File: config.mk
export PLATFORM = asap7
export DESIGN_NAME = vga_sprite_engine
export DESIGN_NICKNAME = d
export VERILOG_FILES = /design/src/rtl/vga_sprite_engine.sv
export SDC_FILE = /design/constraint.sdc
export NUM_CORES = 1
export LEC_CHECK = 0
export ABC_CLOCK_PERIOD_IN_PS = 2500
export BUFFER_PORTS_ARGS = -buffer_cell BUFx2_ASAP7_75t_R
export CAP_MARGIN = 20
export CORE_ASPECT_RATIO = 2
export CORE_UTILIZATION = 42
export CORNER = WC
export CTS_CLUSTER_DIAMETER = 5
export DETAILED_ROUTE_END_ITERATION = 8
export GPL_TIMING_DRIVEN = 0
export PLACE_DENSITY = 0.59
export SLEW_MARGIN = 20
export SYNTH_ARGS = -nofsm -noshare
export SYNTH_HDL_FRONTEND = slang
export SYNTH_SLANG_ARGS = --single-unit
File: constraint.sdc
# times in ps, capacitances in fF
create_clock -name CLK100MHz -period 2500 [get_ports CLK100MHz]
set_clock_uncertainty 20 [all_clocks]
set_input_delay 500 -clock CLK100MHz [delete_from_list [all_inputs] [get_ports CLK100MHz]]
set_output_delay 500 -clock CLK100MHz [all_outputs]
set_load 0.5 [all_outputs]
File: src/rtl/vga_sprite_engine.sv
// VGA timing generator with one keyboard-steered, runtime-loadable bitmap sprite.
// Optional build macro VGA_BORDER_EN: draws a full-red one-pixel frame around the visible area.
module vga_sprite_engine #(
    parameter int CLK_DIV = 4,
    parameter int H_PIX = 640, H_FP = 16, H_PULSE = 96, H_BP = 48,
    parameter bit H_POL = 1'b0,
    parameter int V_PIX = 480, V_FP = 10, V_PULSE = 2, V_BP = 33,
    parameter bit V_POL = 1'b1,
    parameter int CW = 3,
    parameter int SPR_SZ = 20,
    parameter int STEP = 1,
    parameter int INIT_X = 310,
    parameter int INIT_Y = 230,
    parameter logic [3*CW-1:0] SPR_COLOR = {3'd7, 3'd0, 3'd7}
) (
    input  logic              CLK100MHz,
    input  logic              reset,
    input  logic              key_valid,
    input  logic [7:0]        key_code,
    input  logic              key_ext,
    input  logic              key_rel,
    input  logic              bounce,
    input  logic              bm_we,
    input  logic [4:0]        bm_row,
    input  logic [SPR_SZ-1:0] bm_data,
    output logic [CW-1:0]     vga_r,
    output logic [CW-1:0]     vga_g,
    output logic [CW-1:0]     vga_b,
    output logic              vga_hs,
    output logic              vga_vs,
    output logic              frame_start
);
    localparam int H_FRAME = H_PIX + H_FP + H_PULSE + H_BP;
    localparam int V_FRAME = V_PIX + V_FP + V_PULSE + V_BP;
    localparam int HW = $clog2(H_FRAME);
    localparam int VW = $clog2(V_FRAME);
    localparam int DW = $clog2(CLK_DIV);
    localparam int SW = $clog2(SPR_SZ);

    localparam logic [DW-1:0] DIV_LAST = DW'(CLK_DIV - 1);
    localparam logic [HW-1:0] H_LAST   = HW'(H_FRAME - 1);
    localparam logic [HW-1:0] H_VIS    = HW'(H_PIX);
    localparam logic [HW-1:0] H_VLAST  = HW'(H_PIX - 1);
    localparam logic [HW-1:0] HS_BEG   = HW'(H_PIX + H_FP);
    localparam logic [HW-1:0] HS_END   = HW'(H_PIX + H_FP + H_PULSE);
    localparam logic [VW-1:0] V_LAST   = VW'(V_FRAME - 1);
    localparam logic [VW-1:0] V_VIS    = VW'(V_PIX);
    localparam logic [VW-1:0] V_VLAST  = VW'(V_PIX - 1);
    localparam logic [VW-1:0] VS_BEG   = VW'(V_PIX + V_FP);
    localparam logic [VW-1:0] VS_END   = VW'(V_PIX + V_FP + V_PULSE);
    localparam logic [HW-1:0] SZ_X     = HW'(SPR_SZ);
    localparam logic [VW-1:0] SZ_Y     = VW'(SPR_SZ);
    localparam logic [HW:0]   X_MAX    = (HW+1)'(H_PIX - SPR_SZ);
    localparam logic [VW:0]   Y_MAX    = (VW+1)'(V_PIX - SPR_SZ);
    localparam logic [HW:0]   STEP_X   = (HW+1)'(STEP);
    localparam logic [VW:0]   STEP_Y   = (VW+1)'(STEP);
    localparam logic [HW-1:0] X_INIT   = HW'(INIT_X);
    localparam logic [VW-1:0] Y_INIT   = VW'(INIT_Y);
    localparam logic [SW-1:0] COL_LAST = SW'(SPR_SZ - 1);

    // Direction per axis: two's-complement style encoding of -1/0/+1.
    typedef enum logic [1:0] {DIR_NONE = 2'b00, DIR_POS = 2'b01, DIR_NEG = 2'b11} dir_t;

    logic [DW-1:0]     div_q, div_d;
    logic [HW-1:0]     h_q, h_d, x_q, x_d;
    logic [VW-1:0]     v_q, v_d, y_q, y_d;
    dir_t              dir_x_q, dir_x_d, dir_y_q, dir_y_d;
    logic [SPR_SZ-1:0] bm_q [SPR_SZ];
    logic [3*CW-1:0]   pix_q, pix_d;
    logic              hs_q, hs_d, vs_q, vs_d, fs_q;

    logic              pix_en, fs_tick, visible, in_box, spr_on;
    logic [SW-1:0]     dx, dy;
    logic [SPR_SZ-1:0] row_bits;
    logic [HW:0]       x_ext;
    logic [VW:0]       y_ext;

    assign pix_en  = (div_q == DIV_LAST);
    assign fs_tick = pix_en && (h_q == '0) && (v_q == V_VIS);
    assign x_ext   = {1'b0, x_q};
    assign y_ext   = {1'b0, y_q};

    always_comb begin
        div_d = pix_en ? '0 : div_q + 1'b1;
        h_d   = h_q;
        v_d   = v_q;
        if (pix_en) begin
            if (h_q == H_LAST) begin
                h_d = '0;
                v_d = (v_q == V_LAST) ? '0 : v_q + 1'b1;
            end else begin
                h_d = h_q + 1'b1;
            end
        end
    end

    always_comb begin
        visible  = (h_q < H_VIS) && (v_q < V_VIS);
        in_box   = (h_q >= x_q) && (h_q < x_q + SZ_X) && (v_q >= y_q) && (v_q < y_q + SZ_Y);
        dx       = SW'(h_q - x_q);
        dy       = SW'(v_q - y_q);
        row_bits = bm_q[dy];
        spr_on   = visible && in_box && row_bits[COL_LAST - dx];
        pix_d    = spr_on ? SPR_COLOR : '0;
`ifdef VGA_BORDER_EN
        if (visible && (h_q == '0 || h_q == H_VLAST || v_q == '0 || v_q == V_VLAST))
            pix_d = {{CW{1'b1}}, {(2*CW){1'b0}}};
`endif
        hs_d = (h_q >= HS_BEG && h_q < HS_END) ? H_POL : ~H_POL;
        vs_d = (v_q >= VS_BEG && v_q < VS_END) ? V_POL : ~V_POL;
    end

    // Motion uses the old direction; a coinciding key press then overrides the new direction.
    always_comb begin
        x_d     = x_q;
        y_d     = y_q;
        dir_x_d = dir_x_q;
        dir_y_d = dir_y_q;
        if (fs_tick) begin
            case (dir_x_q)
                DIR_POS: if (x_ext + STEP_X >= X_MAX) begin
                    x_d     = X_MAX[HW-1:0];
                    dir_x_d = bounce ? DIR_NEG : DIR_NONE;
                end else x_d = x_q + STEP_X[HW-1:0];
                DIR_NEG: if (x_ext <= STEP_X) begin
                    x_d     = '0;
                    dir_x_d = bounce ? DIR_POS : DIR_NONE;
                end else x_d = x_q - STEP_X[HW-1:0];
                default: ;
            endcase
            case (dir_y_q)
                DIR_POS: if (y_ext + STEP_Y >= Y_MAX) begin
                    y_d     = Y_MAX[VW-1:0];
                    dir_y_d = bounce ? DIR_NEG : DIR_NONE;
                end else y_d = y_q + STEP_Y[VW-1:0];
                DIR_NEG: if (y_ext <= STEP_Y) begin
                    y_d     = '0;
                    dir_y_d = bounce ? DIR_POS : DIR_NONE;
                end else y_d = y_q - STEP_Y[VW-1:0];
                default: ;
            endcase
        end
        if (key_valid && key_ext && !key_rel) begin
            case (key_code)
                8'h75: begin if (dir_y_q == DIR_NEG) dir_x_d = DIR_NONE; dir_y_d = DIR_NEG; end
                8'h72: begin if (dir_y_q == DIR_POS) dir_x_d = DIR_NONE; dir_y_d = DIR_POS; end
                8'h6B: begin if (dir_x_q == DIR_NEG) dir_y_d = DIR_NONE; dir_x_d = DIR_NEG; end
                8'h74: begin if (dir_x_q == DIR_POS) dir_y_d = DIR_NONE; dir_x_d = DIR_POS; end
                default: ;
            endcase
        end
    end

    always_ff @(posedge CLK100MHz) begin
        if (reset) begin
            div_q   <= '0;
            h_q     <= '0;
            v_q     <= '0;
            x_q     <= X_INIT;
            y_q     <= Y_INIT;
            dir_x_q <= DIR_NONE;
            dir_y_q <= DIR_NONE;
            pix_q   <= '0;
            hs_q    <= ~H_POL;
            vs_q    <= ~V_POL;
            fs_q    <= 1'b0;
        end else begin
            div_q   <= div_d;
            h_q     <= h_d;
            v_q     <= v_d;
            x_q     <= x_d;
            y_q     <= y_d;
            dir_x_q <= dir_x_d;
            dir_y_q <= dir_y_d;
            fs_q    <= fs_tick;
            if (pix_en) begin
                pix_q <= pix_d;
                hs_q  <= hs_d;
                vs_q  <= vs_d;
            end
        end
    end

    always_ff @(posedge CLK100MHz) begin
        if (reset) begin
            for (int i = 0; i < SPR_SZ; i++) bm_q[i] <= '0;
        end else if (bm_we && int'(bm_row) < SPR_SZ) begin
            bm_q[bm_row[SW-1:0]] <= bm_data;
        end
    end

    assign {vga_r, vga_g, vga_b} = pix_q;
    assign vga_hs      = hs_q;
    assign vga_vs      = vs_q;
    assign frame_start = fs_q;
endmodule
File: asap7_excerpts/config.mk
# Some lines of asap7/config.mk
# A value set with ?= is a default, which the design's own settings replace.
export DONT_USE_CELLS          = *x1p*_ASAP7* *xp*_ASAP7*
export DONT_USE_CELLS          += SDF* ICG*
export PLACE_DENSITY ?= 0.60
export MIN_ROUTING_LAYER       ?= M2
export MIN_CLK_ROUTING_LAYER   ?= M4
export MAX_ROUTING_LAYER       ?= M7
File: asap7_excerpts/tech.lef
# Some lines of asap7/lef/asap7_tech_1x_201209.lef
LAYER M2
  TYPE ROUTING ;
  DIRECTION HORIZONTAL ;
  WIDTH 0.018 ;
  PITCH 0.045 0.036 ;
END M2
LAYER M3
  TYPE ROUTING ;
  DIRECTION VERTICAL ;
  PITCH 0.036 ;
  WIDTH 0.018 ;
END M3
LAYER M4
  TYPE ROUTING ;
  DIRECTION HORIZONTAL ;
  PITCH 0.048 ;
  WIDTH 0.024 ;
END M4
LAYER M5
  TYPE ROUTING ;
  DIRECTION VERTICAL ;
  PITCH 0.048 ;
  WIDTH 0.024 ;
END M5
LAYER M6
  TYPE ROUTING ;
  DIRECTION HORIZONTAL ;
  PITCH 0.064 ;
  WIDTH 0.032 ;
END M6
LAYER M7
  TYPE ROUTING ;
  DIRECTION VERTICAL ;
  PITCH 0.064 ;
  WIDTH 0.032 ;
  TYPE ROUTING ;
  DIRECTION VERTICAL ;
END M7
# Some lines of asap7/lef/asap7sc7p5t_28_R_1x_220121a.lef
SITE asap7sc7p5t
  CLASS CORE ;
  SIZE 0.054 BY 0.270 ;
END asap7sc7p5t
File: asap7_excerpts/setRC.tcl
# Some lines of asap7/setRC.tcl
# Resistance in kohm and capacitance in fF, per um of wire. Final timing uses extracted values instead.
set_layer_rc -layer M2 -resistance 4.62311E-02 -capacitance 1.84542E-01
set_layer_rc -layer M3 -resistance 3.63251E-02 -capacitance 1.53955E-01
set_layer_rc -layer M4 -resistance 2.03083E-02 -capacitance 1.89434E-01
set_layer_rc -layer M5 -resistance 1.93005E-02 -capacitance 1.71593E-01
set_layer_rc -layer M6 -resistance 1.18619E-02 -capacitance 1.76146E-01
set_layer_rc -layer M7 -resistance 1.25311E-02 -capacitance 1.47030E-01
set_wire_rc -signal -resistance 3.23151E-02 -capacitance 1.73323E-01
set_wire_rc -clock -resistance 5.13971E-02 -capacitance 1.44549E-01
File: asap7_excerpts/cells.lib
/* Excerpt of the cell library that the flow read, with its values unchanged. Cells: for some kinds
   of gate, the type with the most instances after synthesis of run 1. Some cells of the worst setup
   path after layout of run 1 are included. Delay tables are given for some arcs of that path, cut
   to the rows and columns near its slews and loads. Where several tables fit an arc's edges, the
   slowest sets its delay; tables that set no delay on this path are left out. Units and nominal
   conditions, the same in each file, are given once. Everything else is left out. */
/* asap7/lib/NLDM/asap7sc7p5t_AO_RVT_SS_nldm_211120.lib.gz */
library (asap7sc7p5t_AO_RVT_SS_nldm_211120) {
  delay_model : table_lookup;
  capacitive_load_unit (1,ff);
  leakage_power_unit : "1pW";
  time_unit : "1ps";
  voltage_unit : "1V";
  input_threshold_pct_fall : 50;
  input_threshold_pct_rise : 50;
  nom_temperature : 100;
  nom_voltage : 0.63;
  output_threshold_pct_fall : 50;
  output_threshold_pct_rise : 50;
  slew_lower_threshold_pct_fall : 10;
  slew_lower_threshold_pct_rise : 10;
  slew_upper_threshold_pct_fall : 90;
  slew_upper_threshold_pct_rise : 90;
  operating_conditions (PVT_0P63V_100C) {
    process : 1;
    temperature : 100;
    voltage : 0.63;
  }
  lu_table_template (delay_template_7x7_x1) {
    variable_1 : input_net_transition;
    variable_2 : total_output_net_capacitance;
  }
  cell (AOI221x1_ASAP7_75t_R) {
    area : 0.20412;
    pin (Y) {
      direction : output;
      function : "(!A1 * !B1 * !C) + (!A1 * !B2 * !C) + (!A2 * !B1 * !C) + (!A2 * !B2 * !C)";
      timing () {
        related_pin : "B1";
        timing_sense : negative_unate;
        timing_type : combinational;
        when : "(A1 * !A2 * B2 * !C)";
        cell_fall (delay_template_7x7_x1) {
          index_1 ("10, 20, 40");
          index_2 ("0.72, 1.44, 2.88");
          values ( \
            "19.8444, 26.433, 39.22", \
            "23.1105, 29.6752, 42.5772", \
            "29.8057, 36.5527, 49.2648" \
          );
        }
      }
    }
    pin (A1) {
      direction : input;
      capacitance : 0.820883;
    }
    pin (A2) {
      direction : input;
      capacitance : 0.775728;
    }
    pin (B1) {
      direction : input;
      capacitance : 0.822134;
    }
    pin (B2) {
      direction : input;
      capacitance : 0.782233;
    }
    pin (C) {
      direction : input;
      capacitance : 0.816621;
    }
  }
}
/* asap7/lib/NLDM/asap7sc7p5t_INVBUF_RVT_SS_nldm_220122.lib.gz */
library (asap7sc7p5t_INVBUF_RVT_SS_nldm_211120) {
  lu_table_template (delay_template_7x7_x1) {
    variable_1 : input_net_transition;
    variable_2 : total_output_net_capacitance;
  }
  cell (BUFx2_ASAP7_75t_R) {
    area : 0.0729;
    leakage_power () {
      value : 1885.9;
    }
    pin (Y) {
      direction : output;
      function : "A";
      timing () {
        related_pin : "A";
        timing_sense : positive_unate;
        timing_type : combinational;
        cell_fall (delay_template_7x7_x1) {
          index_1 ("10, 20, 40, 80");
          index_2 ("5.76, 11.52");
          values ( \
            "41.8852, 56.3616", \
            "45.5072, 60.0092", \
            "52.5143, 66.8659", \
            "64.2226, 78.8034" \
          );
        }
      }
    }
    pin (A) {
      direction : input;
      capacitance : 0.5065;
    }
  }
  cell (INVx1_ASAP7_75t_R) {
    area : 0.04374;
    pin (Y) {
      direction : output;
      function : "!A";
      timing () {
        related_pin : "A";
        timing_sense : negative_unate;
        timing_type : combinational;
        cell_rise (delay_template_7x7_x1) {
          index_1 ("40, 80");
          index_2 ("1.44, 2.88, 5.76, 11.52");
          values ( \
            "26.8262, 36.9058, 55.3468, 92.0173", \
            "36.0015, 49.924, 70.5385, 107.323" \
          );
        }
      }
    }
    pin (A) {
      direction : input;
      capacitance : 0.578766;
    }
  }
}
/* asap7/lib/NLDM/asap7sc7p5t_OA_RVT_SS_nldm_211120.lib.gz */
library (asap7sc7p5t_OA_RVT_SS_nldm_211120) {
  lu_table_template (delay_template_7x7_x1) {
    variable_1 : input_net_transition;
    variable_2 : total_output_net_capacitance;
  }
  cell (OA21x2_ASAP7_75t_R) {
    area : 0.10206;
    leakage_power () {
      value : 2495.68;
    }
    pin (Y) {
      direction : output;
      function : "(A1 * B) + (A2 * B)";
    }
    pin (A1) {
      direction : input;
      capacitance : 0.513005;
    }
    pin (A2) {
      direction : input;
      capacitance : 0.542924;
    }
    pin (B) {
      direction : input;
      capacitance : 0.531608;
    }
  }
  cell (OAI21x1_ASAP7_75t_R) {
    area : 0.11664;
    pin (Y) {
      direction : output;
      function : "(!A1 * !A2) + (!B)";
      timing () {
        related_pin : "A2";
        timing_sense : negative_unate;
        timing_type : combinational;
        cell_rise (delay_template_7x7_x1) {
          index_1 ("20, 40");
          index_2 ("0.72, 1.44");
          values ( \
            "18.913, 23.5581", \
            "23.016, 28.2691" \
          );
        }
      }
    }
    pin (A1) {
      direction : input;
      capacitance : 1.02824;
    }
    pin (A2) {
      direction : input;
      capacitance : 0.874367;
    }
    pin (B) {
      direction : input;
      capacitance : 1.16756;
    }
  }
}
/* asap7/lib/NLDM/asap7sc7p5t_SEQ_RVT_SS_nldm_220123.lib */
library (asap7sc7p5t_SEQ_RVT_SS_nldm_220123) {
  cell (DFFHQNx1_ASAP7_75t_R) {
    area : 0.2916;
    leakage_power () {
      value : 3148.24;
    }
    pin (QN) {
      direction : output;
      function : "IQN";
    }
    pin (CLK) {
      direction : input;
      capacitance : 0.446638;
    }
    pin (D) {
      direction : input;
      capacitance : 0.524726;
    }
    ff (IQN,IQNN) {
      clocked_on : "CLK";
      next_state : "!D";
    }
  }
}
/* asap7/lib/NLDM/asap7sc7p5t_SIMPLE_RVT_SS_nldm_211120.lib.gz */
library (asap7sc7p5t_SIMPLE_RVT_SS_nldm_211120) {
  lu_table_template (delay_template_7x7_x1) {
    variable_1 : input_net_transition;
    variable_2 : total_output_net_capacitance;
  }
  cell (FAx1_ASAP7_75t_R) {
    area : 0.20412;
    pin (CON) {
      direction : output;
      function : "(!A * !B) + (!A * !CI) + (!B * !CI)";
      timing () {
        related_pin : "CI";
        timing_sense : negative_unate;
        timing_type : combinational;
        when : "(!A * B)";
        cell_rise (delay_template_7x7_x1) {
          index_1 ("5, 10, 20, 40, 80");
          index_2 ("0.72, 1.44");
          values ( \
            "27.9516, 37.3704", \
            "29.31, 38.8267", \
            "32.0129, 41.5366", \
            "38.159, 47.5405", \
            "48.9991, 60.1423" \
          );
        }
      }
    }
    pin (SN) {
      direction : output;
      function : "(A * B * !CI) + (A * !B * CI) + (!A * B * CI) + (!A * !B * !CI)";
    }
    pin (A) {
      direction : input;
      capacitance : 1.68142;
    }
    pin (B) {
      direction : input;
      capacitance : 1.83977;
    }
    pin (CI) {
      direction : input;
      capacitance : 1.3961;
    }
  }
  cell (OR4x1_ASAP7_75t_R) {
    area : 0.10206;
    pin (Y) {
      direction : output;
      function : "(A) + (B) + (C) + (D)";
      timing () {
        related_pin : "C";
        timing_sense : positive_unate;
        timing_type : combinational;
        cell_fall (delay_template_7x7_x1) {
          index_1 ("40, 80");
          index_2 ("0.72, 1.44");
          values ( \
            "62.1578, 68.4598", \
            "68.5641, 74.97" \
          );
        }
      }
    }
    pin (A) {
      direction : input;
      capacitance : 0.553988;
    }
    pin (B) {
      direction : input;
      capacitance : 0.50988;
    }
    pin (C) {
      direction : input;
      capacitance : 0.505853;
    }
    pin (D) {
      direction : input;
      capacitance : 0.524946;
    }
  }
}
# Cells and area after synthesis of run 1, for the excerpt's cell types
[synth_cells_by_type]
columns = ["cell", "count", "total_area_um2"]
rows = [
  ["DFFHQNx1", 450, 131.220],
  ["OA21x2", 430, 43.886],
  ["OAI21x1", 384, 44.790],
  ["BUFx2", 326, 23.765],
  ["INVx1", 177, 7.742],
  ["OR4x1", 82, 8.369],
  ["FAx1", 6, 1.225],
  ["AOI221x1", 2, 0.408],
  ["types not in the excerpt (30)", 962, 94.406],
  ["all cells", 2819, 355.810],
]

# Cell delays on the worst setup path of the routed design of run 1
# Loads are pin plus wire capacitance. Wire resistance can move a delay away from a plain table lookup.
[layout_path_start]
kind = "register -> register"
launch_clk_at_ps = 138.2
[layout_path_arcs]
columns = ["cell", "arc", "edges", "wire_delay_in_ps", "in_slew_ps", "fanout", "load_cap_fF", "arc_delay_ps"]
rows = [
  ["DFFHQNx1", "CLK to QN", "rise to fall", 0.0, 17.6, 1, 0.54, 71.5],
  ["BUFx2", "A to Y", "fall to fall", 0.0, 27.6, 8, 6.72, 49.9],
  ["INVx1", "A to Y", "fall to rise", 0.6, 42.7, 4, 3.30, 40.3],
  ["NAND2x1", "B to Y", "rise to fall", 0.7, 56.8, 2, 2.41, 31.6],
  ["MAJx2", "C to Y", "fall to fall", 0.1, 37.3, 1, 1.04, 48.7],
  ["MAJx2", "C to Y", "fall to fall", 0.1, 17.0, 1, 1.43, 44.6],
  ["FAx1", "CI to CON", "fall to rise", 0.1, 19.3, 1, 0.63, 30.6],
  ["INVx1", "A to Y", "rise to fall", 0.0, 62.2, 1, 1.49, 28.7],
  ["FAx1", "CI to CON", "fall to rise", 0.1, 30.2, 1, 1.28, 42.5],
  ["FAx1", "CON to SN", "rise to fall", 0.0, 74.8, 1, 0.84, 32.4],
  ["BUFx2", "A to Y", "fall to fall", 0.1, 47.3, 8, 10.11, 62.4],
  ["INVx1", "A to Y", "fall to rise", 6.1, 65.9, 8, 10.91, 97.1],
  ["AND2x2", "A to Y", "rise to rise", 2.6, 169.8, 3, 2.90, 62.3],
  ["BUFx2", "A to Y", "rise to rise", 0.7, 32.3, 10, 9.07, 59.1],
  ["OA21x2", "B to Y", "rise to rise", 1.7, 73.1, 1, 2.50, 51.2],
  ["OA31x2", "A2 to Y", "rise to rise", 0.7, 28.0, 1, 0.65, 41.2],
  ["AO32x1", "B2 to Y", "rise to rise", 0.1, 17.6, 1, 1.83, 44.7],
  ["AOI221x1", "B1 to Y", "rise to fall", 0.3, 37.5, 1, 1.92, 39.9],
  ["OR4x1", "C to Y", "fall to fall", 0.4, 54.9, 1, 1.16, 68.4],
  ["OAI21x1", "A2 to Y", "fall to rise", 0.1, 27.3, 1, 0.59, 19.5],
]
[layout_capture]
arrival_time_ps = 1119.2
required_ps = 2590.6
slack_ps = 1471.5

==> summary.txt, run 1 <==
Run status
  – Status: completed

Timing
  – Worst slew pin tran: 170 ps
  – RSZ-0062 raised after global routing: no
  – Max Slew Vio Count: 0
  – Slew headroom: 46.9%
  – Setup TNS: 0 ps
  – Count of final hold-check violations: 0
  – Tmin final: 1029 ps
  – Max Fclk: 972 MHz
  – Final setup viols: 0
  – Period utilisation layout: 41.1%

Finish
  – Synth-to-Final Area Change: 9.40%
  – Layout cell share with drive strength beyond 1: 37.2%
  – Ant diodes: 0
  – Layout Nets: 2,947

Setup path
  – Slowest cell on crit path: INVx1
  – Worst path cell trace: BUFx2, INVx1, NAND2x1, MAJx2, MAJx2, FAx1, INVx1, FAx1, BUFx2, INVx1, AND2x2, BUFx2, OA21x2, OA31x2, AO32x1, AOI221x1, OR4x1, OAI21x1
  – Arrival time at the worst endpoint: 1119 ps
  – WS Path Type: flip-flop to flip-flop
  – R2R depth: 18
  – CP Depth: 18
  – Slowest cell delay on critical path: 97 ps
  – Buf/Inv on CP: 6
  – Critical Path Sink Type: flip-flop
  – Required time of the critical path: 2591 ps
  – Crit start category: flip-flop
  – Crit path max-delay family: buffers and inverters
  – Critical path peak fanout: 10

Logic synthesis
  – Top cell type's share of synthesized area: 36.9%
  – XOR/XNOR share of the synthesized area: 1.40%
  – Synth area leader: DFFHQNx1
  – Synth top area cells: DFFHQNx1, OAI21x1, OA21x2
  – Post-synthesis compound-gate area fraction: 33.3%
  – Adder-cell share of the synthesized area: 0.676%
  – Top_reg_cell synth: DFFHQNx1
  – Synthesis warning total: 3
  – Syn Inst Count: 2,819
  – Synthesized flop and latch total: 450
  – Most common cell in the netlist: DFFHQNx1
  – Distinct cells, synth: 38
  – Seq/Total Area, Yosys: 36.9%
  – Syn Area/Cell: 0.126 um^2
  – Synthesized cell area: 356 um^2
  – Largest family of logic cells by synthesized area: compound AO/OA/AOI/OAI gates
  – Post-synth top cells: DFFHQNx1, OA21x2, OAI21x1, BUFx2, AND3x1
  – Area share of and/or/nand/nor cells after synthesis: 18.9%
  – Synth async-reset ratio: 0%

GRT
  – First-pass GRT wire length: 16,100 um
  – Total congestion overflow: 0
  – Total GRT Usage: 14.0%
  – Number of global-route vias before repair: 23,900
  – Largest net degree at the start of global routing: 21

Clock tree
  – Clk sinks: 450
  – Clk Latency, worst-skew pair: 145 ps
  – Clk root buf: BUFx8
  – Clk pin slew, worst setup/hold paths: 19 ps
  – Setup Fix Bufs, Post-CTS: 0
  – Hold_buf cts: 0
  – CTS tree: built
  – Cts repair resizes: 0
  – CTS H-tree depth: 2
  – Clock tree buffer depth: 3
  – Total CTS buffers: 45

Routing
  – DR vias: 28,400
  – Initial drt markers: 496
  – Wirelength, routed: 11,700 um
  – Post-DR wirelength/cell: 3.61 um
  – Pre-Repair DR Iteration Count: 4
  – Remaining antenna violation count: 0
  – Post-route DRC: 0
  – Via-to-Cell Ratio: 8.75

Min path
  – WHS Path Cells: 2
  – Worst hold path class: flip-flop to flip-flop

Floorplan
  – Full die area: 975 um^2
  – Die X: 22.6 um
  – Initial core utilization: 42.3%
  – Die Height: 43.2 um
  – Core Area: 842 um^2
  – IO Pins: 52
  – Row Count: 152

Place
  – Detail Placement HPWL: 8520 um
  – PortBufs: 26
  – GPL Wtd Cong: 0.647

Power and ir drop
  – Leak: 6180 nW
  – Power per cell area: 1010 nW/um^2
  – Design Power: 0.395 mW
  – Max IR drop VDD: 799 uV

Job
  – Number of max-cap violations: 0
==> per-stage QoR <==
| step | util, % | hold WS [ps] | instances | setup slack, ps | area (um^2) |
|---|---|---|---|---|---|
| 2_1_floorplan | - | 70.9 | 2821 | 1544 | 356 |
| 3_3_place_gp | 43.5 | 78.1 | 3151 | 1454 | 367 |
| 3_5_place_dp | 43.6 | 78.3 | 3158 | 1450 | 367 |
| 4_1_cts | 46.2 | 78.6 | 3240 | 1472 | 389 |
| 5_1_grt | 46.2 | 80.6 | 3240 | 1439 | 389 |
| 6_report | 46.2 | 78.8 | 3240 | 1471 | 389 |
==> tightest hold or removal path, delay by kind of cell (launching register included) <==
| kind | cells | cell delay [ps] |
|---|---|---|
| compound gates | 2 | 40 |
| flops | 1 | 79 |
==> flip-flops by register name, indices dropped and copies added, names as in the netlist, 2 cells and up <==
signal / cells
v_q: 10
dir_y_q: 2
bm_q: 400
x_q: 10
div_q: 2
y_q: 10
h_q: 10
dir_x_q: 2
==> cell type report <==
type	count	area, um^2
timing repair buffer	33	2.41
clock inverter	26	6.09
clock buffer	56	16.0
tap	304	8.86
multi-input combinational	1864	193
tie	3	0.131
buffer	327	23.9
fill	4318	453
sequential	450	131
inverter	177	7.74
==> worst paths after layout <==
check                       startpoint                   endpoint  slack, ps
max                y_q[0]$_SDFFE_PP0P_      pix_q[7]$_SDFFE_PP0P_       1471
min          bm_q[16][7]$_SDFFCE_PN0P_  bm_q[16][7]$_SDFFCE_PN0P_         79
min reg2reg  bm_q[16][7]$_SDFFCE_PN0P_  bm_q[16][7]$_SDFFCE_PN0P_         79
max reg2reg        y_q[0]$_SDFFE_PP0P_      pix_q[7]$_SDFFE_PP0P_       1471
==> cell usage in the layout, fill, tap and decap left out, drive strengths merged, types with 4 or more instances in the layout <==
cell | netlist | routed
OR2 | 43 | 43
AND5 | 4 | 4
DFFHQN | 450 | 450
OAI21 | 384 | 384
NAND2 | 139 | 139
AND2 | 43 | 43
XNOR2 | 23 | 23
OAI22 | 7 | 7
MAJ | 9 | 9
OA211 | 83 | 83
OR3 | 87 | 87
CKINVDC | 0 | 14
AO21 | 100 | 100
XOR2 | 8 | 8
FA | 6 | 6
OR5 | 25 | 25
AOI211 | 6 | 6
AO22 | 9 | 9
NOR2 | 29 | 29
AOI22 | 5 | 5
OA21 | 430 | 430
AND4 | 15 | 15
AO221 | 9 | 9
OA22 | 4 | 4
BUF | 327 | 416
OR4 | 82 | 82
AND3 | 272 | 272
INV | 177 | 189
AOI21 | 13 | 13
AO32 | 19 | 19
==> power by group <==
group	internal [mW]	switching, mW
clock network	0.114	0.0841
registers	0.171	0.00128
logic	0.00605	0.0120
==> per-layer routing <==
| metal | vias to the layer above | wire length [um] | global-route usage (%) |
|---|---|---|---|
| M7 | - | 0 | 0 |
| M6 | 0 | 1 | 0 |
| M5 | 2 | 412 | 3.41 |
| M4 | 215 | 1110 | 3.24 |
| M3 | 1816 | 6010 | 30.4 |
| M2 | 16300 | 4180 | 30.8 |
| M1 | 10100 | - | - |
==> cells by family after synthesis <==
logic type	count (synthesis)
flops	450
other cells	1
simple gates	740
fa+ha+maj	15
compound gates	1078
buf+inv	504
xor+xnor	31
Power figures use the tool's default switching activity.
==> inputs of run 2 (changes only) <==
ABC_CLOCK_PERIOD_IN_PS = 990   (was 2500)
clock period = 990 ps   (was 2500 ps; I/O delays follow)
==> summary.txt, run 2 (synthesis results as in run 1) <==
Timing
  – Final setup viols: 0 (unchanged)
  – Tmin final: 925 ps (-103 ps)
  – Worst slew pin tran: 165 ps (-4.90 ps)
  – Slew headroom: 48.5% (+1.5 points)
  – Max Slew Vio Count: 0 (unchanged)
  – RSZ-0062 raised after global routing: no
  – Count of final hold-check violations: 0 (unchanged)
  – Period utilisation layout: 93.5% (+52 points)
  – Max Fclk: 1080 MHz (+11%)

GRT
  – Number of global-route vias before repair: 23,900 (unchanged)
  – Total GRT Usage: 14.0% (unchanged)
  – Most Crowded Layer GR: M2
  – First-pass GRT wire length: 16,100 um (unchanged)
  – M2 Use GR: 30.8% (unchanged)
  – GRT M3 Usage: 30.4% (unchanged)
  – Total congestion overflow: 0 (unchanged)
  – M4 Track Usage GR: 3.24% (unchanged)
  – Largest net degree at the start of global routing: 21 (unchanged)

Floorplan
  – Initial core utilization: 42.3% (unchanged)
  – Die Height: 43.2 um (unchanged)
  – Core Area: 842 um^2 (unchanged)
  – Row Count: 152 (unchanged)
  – Die X: 22.6 um (unchanged)
  – IO Pins: 52 (unchanged)
  – Full die area: 975 um^2 (unchanged)

Routing
  – DRT M2 WL: 4160 um (-0.38%)
  – Post-DR wirelength/cell: 3.61 um (-0.16%)
  – Wirelength, routed: 11,700 um (-0.19%)
  – Remaining antenna violation count: 0 (unchanged)
  – M4 routed WL: 1130 um (+1.4%)
  – Wire length on M3: 5990 um (-0.33%)
  – Via-to-Cell Ratio: 8.76 (about the same)
  – Initial drt markers: 614 (+24%)
  – DR vias: 28,400 (+0.025%)
  – Post-route DRC: 0 (unchanged)
  – Pre-Repair DR Iteration Count: 5 (+1)

Finish
  – Max FFs per register: 400 (unchanged)
  – Layout Nets: 2,946 (-0.034%)
  – Most common cell after layout, fill and taps aside: DFFHQNx1
  – # fillers: 4,320 (+0.046%)
  – Layout cell share with drive strength beyond 1: 37.2% (about the same)
  – Ant diodes: 0 (unchanged)
  – Synth-to-Final Area Change: 9.40% (about the same)
  – Fin util: 46.2% (about the same)
  – Final Non-Filler Cells: 3,239 (-0.031%)
  – Register name with the most flops: bm_q
  – Highest-count cells in the layout ignoring fill and taps: DFFHQNx1, OA21x2, OAI21x1

Clock tree
  – CTS H-tree depth: 2 (unchanged)
  – Total CTS buffers: 45 (unchanged)
  – Clk Latency, worst-skew pair: 146 ps (about the same)
  – Setup Fix Bufs, Post-CTS: 0 (unchanged)
  – Clk root buf: BUFx8
  – Clock tree buffer depth: 3 (unchanged)
  – CTS tree: built
  – Clk pin slew, worst setup/hold paths: 19 ps (about the same)
  – Clk sinks: 450 (unchanged)

Power and ir drop
  – Max IR drop VDD: 2020 uV (+150%)
  – Leak: 6180 nW (about the same)
  – Power per cell area: 2530 nW/um^2 (+150%)

Setup path
  – Crit start category: flip-flop
  – WS Path Type: flip-flop to flip-flop
  – Critical Path Sink Type: flip-flop
  – R2R setup slack: 65 ps (-1407 ps)
  – Required time of the critical path: 1081 ps (-1509 ps)
  – Arrival time at the worst endpoint: 1016 ps (-103 ps)
  – Critical path peak fanout: 12 (+2)

Place
  – Detail Placement HPWL: 8520 um (unchanged)
  – PortBufs: 26 (unchanged)
  – Post-Place Cells: 3,158 (unchanged)
  – GPL Wtd Cong: 0.647 (unchanged)

Job
  – Number of max-cap violations: 0 (unchanged)

Min path
  – Worst hold path class: flip-flop to flip-flop

Run status
  – Status: completed
## run 2: final cells by class
type	count	area (um^2)	area share, %
inverter	177	7.77	2.00
timing repair buffer	33	2.41	0.618
sequential	450	131	33.7
clock inverter	26	6.09	1.57
buffer	326	23.8	6.12
clock buffer	56	16.0	4.11
tap	304	8.86	2.28
tie	3	0.131	0.0337
multi-input combinational	1864	193	49.6
## run 2: through the flow
step                      worst slack [ps]  cell area (um^2)  power [mW]  setup TNS (ps)  hold slack, ps
after floorplan                        166               356       0.487               0            70.9
after global placement               -32.0               367       0.499           -32.0            78.1
after detailed placement             -28.0               367       0.499           -28.0            78.3
after CTS                            0.584               389       0.987               0            78.6
after global routing                  23.2               389        1.00               0            80.6
final                                 64.7               389       0.986               0            78.9
## run 2: report_power, final
group,leakage [nW],internal [mW],switching (mW)
clock network,413,0.288,0.212
registers,1140,0.432,0.00322
logic,4620,0.0153,0.0304
total,6180,0.735,0.245
## run 2: metal layers
metal  share of wire (%)  up-vias
M5                   3.5        0
M6                     0        0
M3                    51     1890
M4                   9.6      231
M7                     0        -
M1                     -    10000
M2                    36    16200
## run 2: critical path, cell delays in order (launching register included)
cell and delay (ps):
DFFHQNx1 71, BUFx2 49, INVx1 40, NAND2x1 31, MAJx2 49, MAJx2 45
FAx1 31, INVx1 29, FAx1 76, BUFx3 55, INVx3 45, AND2x2 71
OA21x2 53, OA31x2 41, AO32x1 47, AOI221x1 42, OR4x1 68, OAI21x1 20
## run 2: what timing repair did
| action | in CTS | in global routing |
|---|---|---|
| gates resized for setup | 1 | 2 |
| hold buffers | 0 | 0 |
| setup endpoints to repair | 1 | 1 |
| pin swaps | 0 | 0 |
## run 2: path summary, 6_finish.rpt
path / from / to / cells past startpoint
worst max register to register: y_q[0]$_SDFFE_PP0P_ / pix_q[7]$_SDFFE_PP0P_ / 17
worst min-delay path: bm_q[17][15]$_SDFFCE_PN0P_ / bm_q[17][15]$_SDFFCE_PN0P_ / 2
worst max-delay path: y_q[0]$_SDFFE_PP0P_ / pix_q[7]$_SDFFE_PP0P_ / 17
worst min register to register: bm_q[17][15]$_SDFFCE_PN0P_ / bm_q[17][15]$_SDFFCE_PN0P_ / 2
==> inputs of run 3 (changes only) <==
PLACE_DENSITY = 0.57   (was 0.59)
==> summary.txt, run 3 (synthesis results as in run 1) <==
Place
  – Placed cell area: 367 um^2 (about the same)
  – Detail Placement HPWL: 8690 um (+2.0%)
  – Post-Place Cells: 3,156 (-0.063%)
  – GPL Wtd Cong: 0.654 (+1.2%)
  – PortBufs: 26 (unchanged)
  – Place WS: -31.0 ps (-3.07 ps)

Floorplan
  – Core Area: 842 um^2 (unchanged)
  – IO Pins: 52 (unchanged)
  – Die X: 22.6 um (unchanged)
  – Initial core utilization: 42.3% (unchanged)
  – Full die area: 975 um^2 (unchanged)
  – Row Count: 152 (unchanged)
  – Die Height: 43.2 um (unchanged)

Job
  – Number of max-cap violations: 0 (unchanged)

Timing
  – Slew headroom: 48.1% (-0.37 points)
  – Setup TNS: 0 ps (unchanged)
  – Final worst slack: 24.9 ps (-39.8 ps)
  – Hold WS: 78.5 ps (-0.382 ps)
  – Final setup viols: 0 (unchanged)
  – RSZ-0062 raised after global routing: no
  – Max Slew Vio Count: 0 (unchanged)
  – Tmin final: 965 ps (+39.8 ps)
  – Worst slew pin tran: 166 ps (+1.20 ps)
  – Period utilisation layout: 97.5% (+4.0 points)
  – Count of final hold-check violations: 0 (unchanged)
  – Max Fclk: 1040 MHz (-4.1%)

Setup path
  – Crit start category: flip-flop
  – Origin of the critical flop-to-flop path: y_q[0]$_SDFFE_PP0P_
  – Critical Path Sink Type: flip-flop
  – WS Path Type: flip-flop to flip-flop
  – Arrival time at the worst endpoint: 1056 ps (+40 ps)
  – CP startpoint: y_q[0]$_SDFFE_PP0P_
  – R2R setup slack: 25 ps (-40 ps)
  – Worst Setup EP: pix_q[7]$_SDFFE_PP0P_
  – Critical path peak fanout: 10 (-2)
  – Required time of the critical path: 1081 ps (about the same)
  – Worst r2r dst: pix_q[7]$_SDFFE_PP0P_
  – R2R depth: 18 (+1)

Clock tree
  – Total CTS buffers: 45 (unchanged)
  – Setup Fix Bufs, Post-CTS: 0 (unchanged)
  – Clk root buf: BUFx8
  – CTS tree: built
  – CTS H-tree depth: 2 (unchanged)
  – Clk pin slew, worst setup/hold paths: 22 ps (+3 ps)
  – Hold_buf cts: 0 (unchanged)
  – Clk Latency, worst-skew pair: 146 ps (about the same)
  – Clk sinks: 450 (unchanged)
  – Clock tree buffer depth: 3 (unchanged)

Finish
  – Design Area, Final: 390 um^2 (+0.12%)
  – Ant diodes: 0 (unchanged)
  – Highest-count cells in the layout ignoring fill and taps: DFFHQNx1, OA21x2, OAI21x1
  – Layout Nets: 2,947 (+0.034%)
  – # fillers: 4,365 (+1.0%)
  – Reg area: 131 um^2 (unchanged)
  – Final Non-Filler Cells: 3,240 (+0.031%)
  – Register name with the most flops: bm_q
  – Max FFs per register: 400 (unchanged)
  – Synth-to-Final Area Change: 9.53%
  – Most common cell after layout, fill and taps aside: DFFHQNx1
  – Layout cell share with drive strength beyond 1: 37.2% (about the same)
  – Multi-input logic area: 193 um^2 (unchanged)

Routing
  – Remaining antenna violation count: 0 (unchanged)
  – Initial drt markers: 576 (-6.2%)
  – Wire length on M3: 6180 um (+3.2%)
  – Via-to-Cell Ratio: 8.82 (+0.64%)
  – M4 routed WL: 1040 um (-7.8%)
  – DR vias: 28,600 (+0.67%)
  – Post-route DRC: 0 (unchanged)
  – Pre-Repair DR Iteration Count: 6 (+1)
  – Post-DR wirelength/cell: 3.68 um (+1.8%)
  – Wirelength, routed: 11,900 um (+1.9%)
  – DRT M2 WL: 4310 um (+3.5%)

Power and ir drop
  – Max IR drop VDD: 1780 uV (-12%)
  – Leak: 6190 nW (+0.17%)
  – Power per cell area: 2550 nW/um^2 (+0.73%)

GRT
  – Total GRT Usage: 14.3% (+0.24 points)
  – Largest net degree at the start of global routing: 20 (-4.8%)
  – Number of global-route vias before repair: 23,800 (-0.56%)
  – First-pass GRT wire length: 16,300 um (+1.3%)
  – Total congestion overflow: 0 (unchanged)

Run status
  – Status: completed

Min path
  – Worst hold path class: flip-flop to flip-flop
run 3: through the flow:
step | power, mW | utilization (%)
after floorplan | 0.487 | -
after global placement | 0.499 | 43.5
after detailed placement | 0.499 | 43.6
after CTS | 0.996 | 46.3
after global routing | 1.01 | 46.3
final | 0.995 | 46.3
run 3: layer usage:
layer  vias to the layer above  part of all wire, %  track usage (%)
M7                           -                    0                0
M2                       16500                   36             31.7
M5                           8                  3.1             3.11
M6                           0                0.034                0
M1                       10100                    -                -
M3                        1788                   52             31.5
M4                         236                  8.7             2.60
run 3: final cells by class:
cell class              instances  share of cell area [%]
inverters                     177                    2.00
flip-flops and latches        450                    33.7
well taps                     304                    2.27
multi-input cells            1864                    49.5
plain buffers                 327                    6.13
repair buffers                 33                   0.617
tie cells                       3                  0.0337
clock inverters                29                    1.63
clock buffers                  53                    4.15
run 3: power by group:
part / switching (mW) / internal [mW]
Combinational: 0.0306 / 0.0153
Clock: 0.214 / 0.294
Sequential: 0.00318 / 0.432
run 3: what timing repair did:
action                     CTS  global route
setup endpoints to repair    1             1
pin swaps                    0             0
gates resized for setup      2             2
run 3: worst min path at each step:
stage,start,to,slack (ps),cells past startpoint
after global placement,bm_q[9][10]$_SDFFCE_PN0P_,bm_q[9][10]$_SDFFCE_PN0P_,78,2
after floorplan,pix_q[7]$_SDFFE_PP0P_,pix_q[7]$_SDFFE_PP0P_,71,2
after CTS,bm_q[12][0]$_SDFFCE_PN0P_,bm_q[12][0]$_SDFFCE_PN0P_,79,2
after detailed placement,bm_q[10][5]$_SDFFCE_PN0P_,bm_q[10][5]$_SDFFCE_PN0P_,79,2
final,bm_q[1][7]$_SDFFCE_PN0P_,bm_q[1][7]$_SDFFCE_PN0P_,79,2
after global routing,bm_q[12][0]$_SDFFCE_PN0P_,bm_q[12][0]$_SDFFCE_PN0P_,80,2
run 3: worst max-delay path, stage by stage, from the launching register on:
cell and delay (ps):
DFFHQNx1 72, BUFx2 51, INVx1 44, NAND2x1 34, MAJx2 50, MAJx2 45, FAx1 31, INVx1 28
FAx1 70, BUFx3 54, INVx4 41, AND2x2 45, BUFx2 61, OA21x2 52, OA31x2 41, AO32x1 45
AOI221x1 46, OR4x1 71, OAI21x1 20
